### config.mk
export PLATFORM = ihp-sg13g2
export DESIGN_NAME = tile_sequencer
export DESIGN_NICKNAME = d
export VERILOG_FILES = /design/src/rtl/tile_sequencer.sv
export SDC_FILE = /design/constraint.sdc
export NUM_CORES = 1
export LEC_CHECK = 0
export ABC_AREA = 1
export BUFFER_PORTS_ARGS = -buffer_cell sg13g2_buf_2
export CORE_UTILIZATION = 30
export DETAILED_ROUTE_END_ITERATION = 7
export PLACE_DENSITY = 0.56
export SLEW_MARGIN = 40
export SYNTH_ARGS = -nofsm -noshare
export SYNTH_HDL_FRONTEND = slang
export SYNTH_SLANG_ARGS = --single-unit
### constraint.sdc
create_clock -name clock -period 1.3 [get_ports clock]
set_input_delay 0.065 -clock clock [delete_from_list [all_inputs] [get_ports clock]]
set_output_delay 0.065 -clock clock [all_outputs]
set_load 0.005 [all_outputs]
### src/rtl/tile_sequencer.sv
// tile_sequencer: turn scheduler for the brute-force solver tile chain.
// Clears every tile, then hands a one-cycle turn grant to one tile at a time.
// Control moves forward on that tile's pass-forward pulse and back on its
// pass-back pulse. The block ends in DONE (grid solved) or FAIL (search
// exhausted, or the tile went silent). It also keeps a saturating turn counter
// and a sticky protocol-error flag.
//
// Handshake: tile_myturn is a one-cycle grant with no ready. The granted tile
// answers later with a one-cycle pulse on tile_passfwd or tile_passbak at its
// own index. Only pulses seen in WAIT at cur_idx move the sequencer. Any pulse
// at another index, in any state except CLEAR and SETTLE, sets err and is
// otherwise dropped.
module tile_sequencer #(
  parameter int NUM_TILES  = 16,
  parameter int WAIT_LIMIT = 64,
  parameter int IW         = $clog2(NUM_TILES)
) (
  input  logic                 clock,
  input  logic                 reset,
  input  logic                 start,
  input  logic [NUM_TILES-1:0] tile_passfwd,
  input  logic [NUM_TILES-1:0] tile_passbak,
  output logic                 tiles_clear,
  output logic [NUM_TILES-1:0] tile_myturn,
  output logic [IW-1:0]        cur_idx,
  output logic                 busy,
  output logic                 done,
  output logic                 fail,
  output logic                 err,
  output logic [15:0]          turns,
  output logic [2:0]           state_dbg
);

  typedef enum logic [2:0] {
    S_IDLE   = 3'd0,
    S_CLEAR  = 3'd1,
    S_SETTLE = 3'd2,
    S_GRANT  = 3'd3,
    S_WAIT   = 3'd4,
    S_DONE   = 3'd5,
    S_FAIL   = 3'd6
  } state_e;

  // The watchdog only has to count up to WAIT_LIMIT-1 before it trips.
  localparam int WW = (WAIT_LIMIT > 1) ? $clog2(WAIT_LIMIT) : 1;
  localparam logic [WW-1:0] WD_LAST  = WW'((WAIT_LIMIT == 0) ? 0 : WAIT_LIMIT - 1);
  localparam logic [IW-1:0] LAST_IDX = IW'(NUM_TILES - 1);

  state_e              state_q, state_d;
  logic [IW-1:0]       cur_idx_q, cur_idx_d;
  logic [15:0]         turns_q, turns_d;
  logic                err_q, err_d;
  logic [WW-1:0]       wd_q, wd_d;
  logic [NUM_TILES-1:0] cur_mask;
  logic                fwd_hit, bak_hit, stray;

  // Decode the current tile's bits and flag any stray pass pulse.
  always_comb begin
    cur_mask = {{(NUM_TILES-1){1'b0}}, 1'b1} << cur_idx_q;
    fwd_hit  = tile_passfwd[cur_idx_q];
    bak_hit  = tile_passbak[cur_idx_q];
    stray    = |((tile_passfwd | tile_passbak) & ~cur_mask);
  end

  // Next-state logic. Index arithmetic is guarded, so cur_idx never wraps.
  always_comb begin
    state_d   = state_q;
    cur_idx_d = cur_idx_q;
    turns_d   = turns_q;
    err_d     = err_q;
    wd_d      = wd_q;

    // Tiles are held in clear during CLEAR and SETTLE, so their pins mean nothing then.
    if (state_q != S_CLEAR && state_q != S_SETTLE && stray) err_d = 1'b1;

    case (state_q)
      S_IDLE, S_DONE, S_FAIL: begin
        if (start) begin
          state_d   = S_CLEAR;
          cur_idx_d = '0;
          turns_d   = '0;
          err_d     = 1'b0;
          wd_d      = '0;
        end
      end
      S_CLEAR:  state_d = S_SETTLE;
      S_SETTLE: state_d = S_GRANT;
      S_GRANT: begin
        if (turns_q != 16'hFFFF) turns_d = turns_q + 16'd1;
        wd_d    = '0;
        state_d = S_WAIT;
      end
      S_WAIT: begin
        if (bak_hit) begin
          // Both bits at once is a protocol error; back off as the safer choice.
          if (fwd_hit) err_d = 1'b1;
          if (cur_idx_q == '0) begin
            state_d = S_FAIL;
          end else begin
            cur_idx_d = cur_idx_q - 1'b1;
            state_d   = S_GRANT;
          end
        end else if (fwd_hit) begin
          if (cur_idx_q == LAST_IDX) begin
            state_d = S_DONE;
          end else begin
            cur_idx_d = cur_idx_q + 1'b1;
            state_d   = S_GRANT;
          end
        end else if (WAIT_LIMIT != 0) begin
          if (wd_q == WD_LAST) begin
            err_d   = 1'b1;
            state_d = S_FAIL;
          end else begin
            wd_d = wd_q + 1'b1;
          end
        end
      end
      default: state_d = S_IDLE;
    endcase
  end

  // State and datapath registers; reset aborts any solve in progress at once.
  always_ff @(posedge clock or negedge reset) begin
    if (!reset) begin
      state_q   <= S_IDLE;
      cur_idx_q <= '0;
      turns_q   <= '0;
      err_q     <= 1'b0;
      wd_q      <= '0;
    end else begin
      state_q   <= state_d;
      cur_idx_q <= cur_idx_d;
      turns_q   <= turns_d;
      err_q     <= err_d;
      wd_q      <= wd_d;
    end
  end

  // Moore outputs decoded only from registered state.
  always_comb begin
    tiles_clear = (state_q == S_CLEAR);
    tile_myturn = (state_q == S_GRANT) ? cur_mask : '0;
    busy        = !(state_q == S_IDLE || state_q == S_DONE || state_q == S_FAIL);
    done        = (state_q == S_DONE);
    fail        = (state_q == S_FAIL);
    cur_idx     = cur_idx_q;
    err         = err_q;
    turns       = turns_q;
    state_dbg   = state_q;
  end

endmodule

==> metrics, run 1 <==
status=complete, but fails checks; failing checks=setup timing; LEAKAGE=493 nW; Yosys reg bits=30; max-fanout violation count=0; multi-input logic area=2600 um^2; count of final hold-check violations=0; Seq/Total Area, Yosys=34.7%; DP Area=5690 um^2; Routed wire per std cell=20.8 um; Avg Cell Area, Syn=11.3 um^2; Slew @ Worst Pin=253 ps; die height=154 um; Residual DRC=0; IO Port Bufs=78; Root Driver=buf_4; commonest non-fill, non-tap cells in the layout=96 x buf_1, 90 x buf_2, 53 x nand2_1; vias per cell=5.21; setup ws final=-136 ps; path length in cells of the critical path=12; Finish-stage setup viols=30; share of post-route cells with drive strength above 1=34.4%; CTS tree=done; Clock Latency Late Sink=220 ps; ANT nets after route=0; Worst-path clk slew=40 ps; CP top delay family=simple AND/OR/NAND/NOR gates; reg-to-reg slack, setup=-140 ps; origin of the worst setup path=turns[2]$_DFFE_PN0P_; TritonCTS Sinks=30; wire length on Metal2=6.93 mm; max cap viols=0; Slew Viols, Final=0; Synthesized Nets=411; non-filler instance count after layout=582; Netlist cell types=22; die width=154 um; placed cells=541; Routed WL=12.1 mm; first-pass GRT wire length=18.9 mm; PD cells=817 nW/um^2; WL Metal4=360 um; gr ovfl total=0; RePlAce Congestion=0.518; Ports=79; gr usage total=6.92%; synth warn=1; row count=31; Worst path max stage delay=180 ps; first drt pass iteration count=4; Place WS=-161 ps; fmax=697 MHz; FILL cells=913; most common cell after layout, fill and taps aside=buf_1; worst vdd ir=22.0 mV; Starting Density=30.5%; final net count=613; pin count of the biggest net entering global routing=9; clk_skew=8.61 ps; Diodes inserted=0; fin util=46.3%; via count=3031; crit-path most repeated cell=nor3_2; crit-path max FO=8; R2R cell count=12; H-tree depth=3; CP Class=register to register; Design Power=5.25 mW; RSZ-0062 raised after global routing=true; register area=1480 um^2; WP data arrival=1540 ps; area of the core=13900 um^2; Metal3 WL=4.81 mm; FF-to-FF Start=turns[2]$_DFFE_PN0P_; relative slew slack=89.9%; P&R area growth vs syn=51.7%; tap cells=0; vias in the first global route=3033; critical path, cell by cell=inv_1 > nor3_2 > nand4_1 > buf_2 > nor3_2 > nand4_1 > nor3_2 > nand3_1 > nand2_2 > buf_8 > nand2_1 > nand2_1; Synth Cell Area=4240 um^2; Num CTS Buffers=9; fin crit share=110%; startpoint types=register; crit end category=register; clock buffer depth=2; Synth Instances=376; max layer used=Metal5; DR iter-0 viols=196; Critical path buffers and inverters=3; DP HPWL=9.75 mm; Hold Crit Class=primary input to asynchronous set/reset pin; initial antenna violation count=0; Final min period=1440 ps; slowest CP cell=dfrbpq_1; post-route cell area=6430 um^2; Die ar.=23700 um^2; Crit path required time=1400 ps
## synth_stat cells
library cell	number	area (um^2)
and2_1	6	54.4
dfrbpq_1	30	1470
nand3_1	38	345
nand2b_1	11	99.8
nor2_2	2	21.8
nor2_1	52	377
nor4_1	4	43.5
nor3_2	3	49.0
buf_8	2	47.2
nand2_2	3	32.7
a22oi_1	10	108
nor3_1	8	72.6
inv_1	57	310
or2_1	1	9.07
nand2_1	86	624
a21oi_1	25	227
xnor2_1	1	14.5
nand4_1	6	65.3
nor2b_1	7	63.5
buf_1	7	50.8
o21ai_1	16	145
inv_2	1	7.26
## final cells by class
type | instances | area share [%]
Multi-Input combinational cell | 279 | 40.4
Timing Repair Buffer | 200 | 28.6
Sequential cell | 30 | 23.0
Inverter | 58 | 5.33
Clock buffer | 13 | 2.48
Clock inverter | 2 | 0.169
## per-layer routing
metal | up-vias | GRT usage, %
Metal2 | 1315 | 18.7
Metal1 | 1635 | -
Metal3 | 79 | 9.91
Metal5 | - | 0
Metal4 | 2 | 0.155
## path summary, 6_finish.rpt
path                                         endpoint
worst max-delay path             turns[2]$_DFFE_PN0P_
worst min-delay path            turns[15]$_DFFE_PN0P_
worst max register to register   turns[2]$_DFFE_PN0P_
worst min register to register   turns[7]$_DFFE_PN0P_
max in group asynchronous        turns[7]$_DFFE_PN0P_
min in group clock                      err$_DFF_PN0_
## metrics by stage
step	setup TNS, ps	hold WS [ps]
floorplan	-2080	162
global placement	-2500	283
detailed placement	-2810	284
CTS	-2110	45.8
global route	-6350	43.6
finish	-3160	52.3
## cell families (layout without fill, tap and decap cells)
kind of cell / Yosys count / count (layout) / synth area share (%)
buf+inv: 67 / 273 / 9.80
compound gates: 51 / 51 / 11.3
flops: 30 / 30 / 34.7
xor+xnor: 1 / 1 / 0.342
simple gates: 227 / 227 / 43.8
## timing repair
action                     4_1_cts  5_1_grt
setup endpoints to repair       39       46
gates resized for setup         48       41
hold buffers                     0        0
pin swaps                       18       22
setup buffers                   20        8
## state kept, by name, summed over array words and instances, names as in the netlist
| signal | flops |
|---|---|
| err | 1 |
| wd_q | 6 |
| turns | 16 |
| cur_idx | 4 |
| state_dbg | 3 |
## power breakdown
group          switching [mW]  internal (mW)
combinational            1.49           1.33
clock                   0.230          0.292
sequential              0.185           1.72
(Power assumes the default switching activity.)
==> run 2: changes to the inputs <==
--- a/config.mk
+++ b/config.mk
@@ -9,6 +9,7 @@
 export BUFFER_PORTS_ARGS = -buffer_cell sg13g2_buf_2
 export CORE_UTILIZATION = 30
 export DETAILED_ROUTE_END_ITERATION = 7
+export GPL_TIMING_DRIVEN = 0
 export PLACE_DENSITY = 0.56
 export SLEW_MARGIN = 40
 export SYNTH_ARGS = -nofsm -noshare
==> run 2 against run 1 <==
Effect of this change: the flow still finishes with violations (setup timing); non-clock buffer count shrank 47; global-route usage is essentially flat; cell area down 4.3%; sequential share of layout area is 1.1 points higher; die area is the same; utilization fell by 2.0 points; maximum frequency shrank 4.6%; critical endpoint is now cur_idx[2]$_DFFE_PN0P_; largest cell class unchanged.
==> metrics, run 2 (synthesis gave the netlist of run 1 again) <==
fmax=665 MHz; origin of the worst setup path=cur_idx[0]$_DFFE_PN0P_; WL Metal4=612 um; R2R cell count=14; critical path, cell by cell=buf_16 > nand2_2 > buf_1 > nor2b_1 > a21oi_2 > nand2_2 > nand3_1 > nand2_2 > nor2_2 > inv_2 > nand4_1 > buf_2 > nand2_2 > o21ai_1; CP Class=register to register; TritonCTS Sinks=30; wire length on Metal2=6.71 mm; Worst-path clk slew=40 ps; gr usage total=6.93%; row count=31; Worst path max stage delay=230 ps; die height=154 um; PD cells=849 nW/um^2; Critical path buffers and inverters=4; most common cell after layout, fill and taps aside=buf_2; Ports=79; setup ws final=-204 ps; non-filler instance count after layout=536; DR iter-0 viols=151; Worst Hold Depth=4; Routed WL=12.1 mm; clk_skew=8.10 ps; Metal3 WL=4.74 mm; relative slew slack=89.5%; WP data arrival=1610 ps; Slew @ Worst Pin=262 ps; failing checks=setup timing; slowest CP cell=dfrbpq_2; Starting Density=30.5%; RSZ-0062 raised after global routing=true; crit end category=register; ANT nets after route=0; clock buffer depth=2; Crit path required time=1410 ps; CP top delay family=simple AND/OR/NAND/NOR gates; Routed wire per std cell=22.5 um; fin crit share=116%; crit-path max FO=5; Residual DRC=0; LEAKAGE=509 nW; CTS Hold Bufs=0; Num CTS Buffers=9; Root Driver=buf_4; reg-to-reg slack, setup=-200 ps; vias in the first global route=2927; tap cells=0; commonest non-fill, non-tap cells in the layout=94 x buf_2, 51 x buf_1, 51 x nand2_1; initial antenna violation count=0; P&R area growth vs syn=45.2%; worst vdd ir=13.7 mV; Design Power=5.22 mW; Die ar.=23700 um^2; share of post-route cells with drive strength above 1=38.1%; first drt pass iteration count=4; first-pass GRT wire length=18.9 mm; Final min period=1500 ps; Diodes inserted=0; fin util=44.3%; crit-path most repeated cell=nand2_2; pin count of the biggest net entering global routing=9; via count=2942; IO Port Bufs=78; status=complete, but fails checks; DP HPWL=9.18 mm; max-fanout violation count=0; gr ovfl total=0; path length in cells of the critical path=14; Finish-stage setup viols=32; Hold Crit Class=primary input to register; startpoint types=register; Clock Latency Late Sink=220 ps; Critical Path End=cur_idx[2]$_DFFE_PN0P_; final net count=566; area of the core=13900 um^2; count of final hold-check violations=0; RePlAce Congestion=0.520; max cap viols=0; Largest register FFs=16; Slew Viols, Final=0; H-tree depth=3; FF-to-FF Start=cur_idx[0]$_DFFE_PN0P_; die width=154 um; RR Endpoint=cur_idx[2]$_DFFE_PN0P_; vias per cell=5.49; placed cells=471; CTS tree=done
## run 2: changes by cell type in the layout (fill, tap and decap cells not counted), moves of 4 or more
cell,delta
buf_4,-6
buf_2,+4
dfrbpq_1,-4
buf_1,-45
dfrbpq_2,+4
## run 2: how the worst min path moves through the flow
stage / startpoint / to / slack [ps]
after floorplan: reset / cur_idx[2]$_DFFE_PN0P_ / 160
after global placement: wd_q[3]$_DFFE_PN0P_ / wd_q[3]$_DFFE_PN0P_ / 280
after detailed placement: wd_q[3]$_DFFE_PN0P_ / wd_q[3]$_DFFE_PN0P_ / 290
after CTS: start / err$_DFF_PN0_ / 90
after global routing: start / err$_DFF_PN0_ / 100
final: start / err$_DFF_PN0_ / 90
## run 2: worst min-delay path: cells and delay by family
family,cells,cell delay (ps)
buffers and inverters,2,90
AND/OR/NAND/NOR,1,60
AO/OA/AOI/OAI,1,40
## run 2: what timing repair did
item / in CTS / in global routing
setup buffers: 45 / 29
pin swaps: 29 / 19
endpoints found under the setup margin: 45 / 46
resized for setup: 77 / 39
## run 2: cell type report
class / instances / area [um^2]
Fill cell: 920 / 7740
Inverter: 58 / 352
Multi-Input combinational cell: 279 / 2620
Timing Repair Buffer: 145 / 1440
Clock inverter: 2 / 10.9
Clock buffer: 14 / 167
Sequential cell: 30 / 1490
Buffer: 8 / 78.0
## run 2: stage by stage
| step | cell area [um^2] | TNS (ps) | hold WS (ps) | worst slack (ps) |
|---|---|---|---|---|
| global placement | 4970 | -9870 | 281 | -403 |
| detailed placement | 5100 | -14670 | 289 | -635 |
| finish | 6150 | -3930 | 93.0 | -204 |
| global route | 6150 | -8340 | 99.3 | -319 |
| floorplan | 4270 | -2080 | 162 | -153 |
| CTS | 5930 | -5000 | 88.1 | -221 |
## run 2: routing by layer
metal | part of all wire (%) | track usage [%] | vias up
Metal3 | 39 | 10.1 | 100
Metal1 | - | - | 1554
Metal2 | 56 | 18.2 | 1286
Metal5 | 0.0083 | 0 | -
Metal4 | 5.1 | 0.541 | 2
## run 2: report_power, final
group / switching (mW) / internal (mW)
logic: 1.47 / 1.27
registers: 0.218 / 1.73
clock network: 0.243 / 0.300
total: 1.93 / 3.30
==> run 3: changes to the inputs <==
--- a/config.mk
+++ b/config.mk
@@ -8,9 +8,11 @@
 export ABC_AREA = 1
 export BUFFER_PORTS_ARGS = -buffer_cell sg13g2_buf_2
 export CORE_UTILIZATION = 30
+export CTS_CLUSTER_DIAMETER = 60
 export DETAILED_ROUTE_END_ITERATION = 7
 export GPL_TIMING_DRIVEN = 0
-export PLACE_DENSITY = 0.56
+export MAX_ROUTING_LAYER = Metal4
+export PLACE_DENSITY = 0.54
 export SLEW_MARGIN = 40
 export SYNTH_ARGS = -nofsm -noshare
 export SYNTH_HDL_FRONTEND = slang
==> constraint.sdc (replaced) <==
create_clock -name clock -period 1.7 [get_ports clock]
set_input_delay 0.085 -clock clock [delete_from_list [all_inputs] [get_ports clock]]
set_output_delay 0.085 -clock clock [all_outputs]
set_load 0.005 [all_outputs]
==> run 3 against run 2 <==
Effect of this change: cell area decreased by 8.8%; first-iteration DRC count decreased by 7.3%; sequential power decreased by 25%; cell count decreased by 4.5%; critical endpoint is now turns[4]$_DFFE_PN0P_; critical path depth decreased by 1; clock power decreased by 32%; hold slack improved by 36 ps; total power decreased by 32%; utilization decreased by 3.9 points; the flow now finishes without violations.
==> metrics, run 3 (synthesis gave the netlist of run 1 again) <==
status=completed; Clk network pwr share=10.4%; TritonCTS Sinks=30; die height=154 um; Clock Latency Late Sink=220 ps; WP data arrival=1700 ps; fin crit share=94.3%; Starting Density=30.5%; Slew Viols, Final=0; Num CTS Buffers=9; first drt pass iteration count=4; RePlAce Congestion=0.579; die width=154 um; final net count=547; worst vdd ir=11.0 mV; startpoint types=register; LEAKAGE=533 nW; relative slew slack=89.8%; Hold Worst Slack=129 ps; most common cell after layout, fill and taps aside=buf_2; Design Power=3.55 mW; Finish-stage setup viols=0; Pint=2.26 mW; gr usage total=9.18%; Worst path max stage delay=200 ps; vias in the first global route=2852; CP Class=register to register; tap cells=0; Ports=79; Routed WL=11.6 mm; Slew @ Worst Pin=256 ps; Crit path required time=1800 ps; first-pass GRT wire length=17.9 mm; Die ar.=23700 um^2; P&R area growth vs syn=32.5%; crit-path max FO=8; Worst-path clk slew=40 ps; clk_skew=4.31 ps; IO Port Bufs=78; max-fanout violation count=0; H-tree depth=3; Final min period=1600 ps; multi-input logic area=2400 um^2; via count=2798; count of final hold-check violations=0; initial antenna violation count=0; commonest non-fill, non-tap cells in the layout=86 x buf_2, 81 x nand2_1, 52 x inv_1; register area=1480 um^2; share of post-route cells with drive strength above 1=26.2%; Diodes inserted=0; Residual DRC=0; vias per cell=5.46; Seq pwr share=41.1%; CTS tree=done; clock buffer depth=2; fmax=624 MHz; fin util=40.4%; crit-path most repeated cell=nor3_2; Net Sw Frac=36.4%; ANT nets after route=0; pin count of the biggest net entering global routing=9; Root Driver=buf_4; max cap viols=0; gr ovfl total=0; Psw=1.29 mW; DR iter-0 viols=140; Routed wire per std cell=22.6 um; FILL cells=944; area of the core=13900 um^2; DP HPWL=9.06 mm; Hold Crit Class=primary input to register; row count=31; combinational fraction of design power=48.5%; slowest CP cell=dfrbpq_2; critical path, cell by cell=nand2_2 > nor3_2 > nand4_1 > buf_2 > nor3_2 > nand4_1 > nor3_2 > nand3_1 > nand2_2 > buf_8 > buf_16 > nand2_1 > nand2_1; crit end category=register; CTS Hold Bufs=0; PD cells=632 nW/um^2; Largest register FFs=16
-- run 3: cell types whose count changed in the layout (fill, tap and decap cells not counted), sizes merged --
| cell | change |
|---|---|
| buf | -24 |
-- run 3: worst max-delay path, delay by kind of cell, from the launching register on --
kind,cells,cell delay (ps)
simple gates,10,1000
buf+inv,3,270
flops,1,200
-- run 3: path summary, 6_finish.rpt --
path | start | to | slack [ps] | depth (start not counted)
max in group asynchronous | reset | turns[11]$_DFFE_PN0P_ | 1080 | 3
worst min-delay path | start | err$_DFF_PN0_ | 130 | 4
worst max register to register | turns[1]$_DFFE_PN0P_ | turns[4]$_DFFE_PN0P_ | 100 | 13
worst min register to register | wd_q[3]$_DFFE_PN0P_ | wd_q[3]$_DFFE_PN0P_ | 290 | 2
worst max-delay path | turns[1]$_DFFE_PN0P_ | turns[4]$_DFFE_PN0P_ | 100 | 13
min in group asynchronous | reset | turns[1]$_DFFE_PN0P_ | 300 | 2
-- run 3: timing repair --
action,4_1_cts,5_1_grt
setup buffers,21,13
setup endpoints to repair,25,32
gates resized for setup,16,31
pin swaps,7,16
-- run 3: cell type report --
class                           instances  area share (%)
Timing Repair Buffer                  125            20.6
Inverter                               58            6.01
Multi-Input combinational cell        279            42.8
Clock inverter                          2           0.194
Buffer                                  9            1.74
Clock buffer                            9            2.33
Sequential cell                        30            26.3
-- run 3: power groups by stage --
stage | clock network, mW | registers, mW | logic [mW]
3_5_place_dp | 0 | 1.46 | 1.48
5_1_grt | 0.417 | 1.49 | 1.93
4_1_cts | 0.383 | 1.46 | 1.57
6_report | 0.370 | 1.46 | 1.72
2_1_floorplan | 0 | 1.44 | 0.913
3_3_place_gp | 0 | 1.46 | 1.42
-- run 3: stage by stage --
| stage | cell area, um^2 | setup TNS (ps) | cells | setup slack [ps] |
|---|---|---|---|---|
| 5_1_grt | 5620 | -61.5 | 512 | -14.0 |
| 4_1_cts | 5400 | 0 | 502 | 3.48 |
| 3_3_place_gp | 4950 | -838 | 454 | -97.5 |
| 6_report | 5620 | 0 | 512 | 97.0 |
| 3_5_place_dp | 5060 | -5460 | 470 | -359 |
| 2_1_floorplan | 4240 | 0 | 376 | 226 |
-- run 3: routing by layer --
layer	wire length, um	vias up	track usage (%)	part of all wire (%)
Metal1	-	1503	-	-
Metal2	6440	1251	16.4	56
Metal3	4930	44	10.6	43
Metal4	200	0	0.0386	1.7
Metal5	0	-	-	0
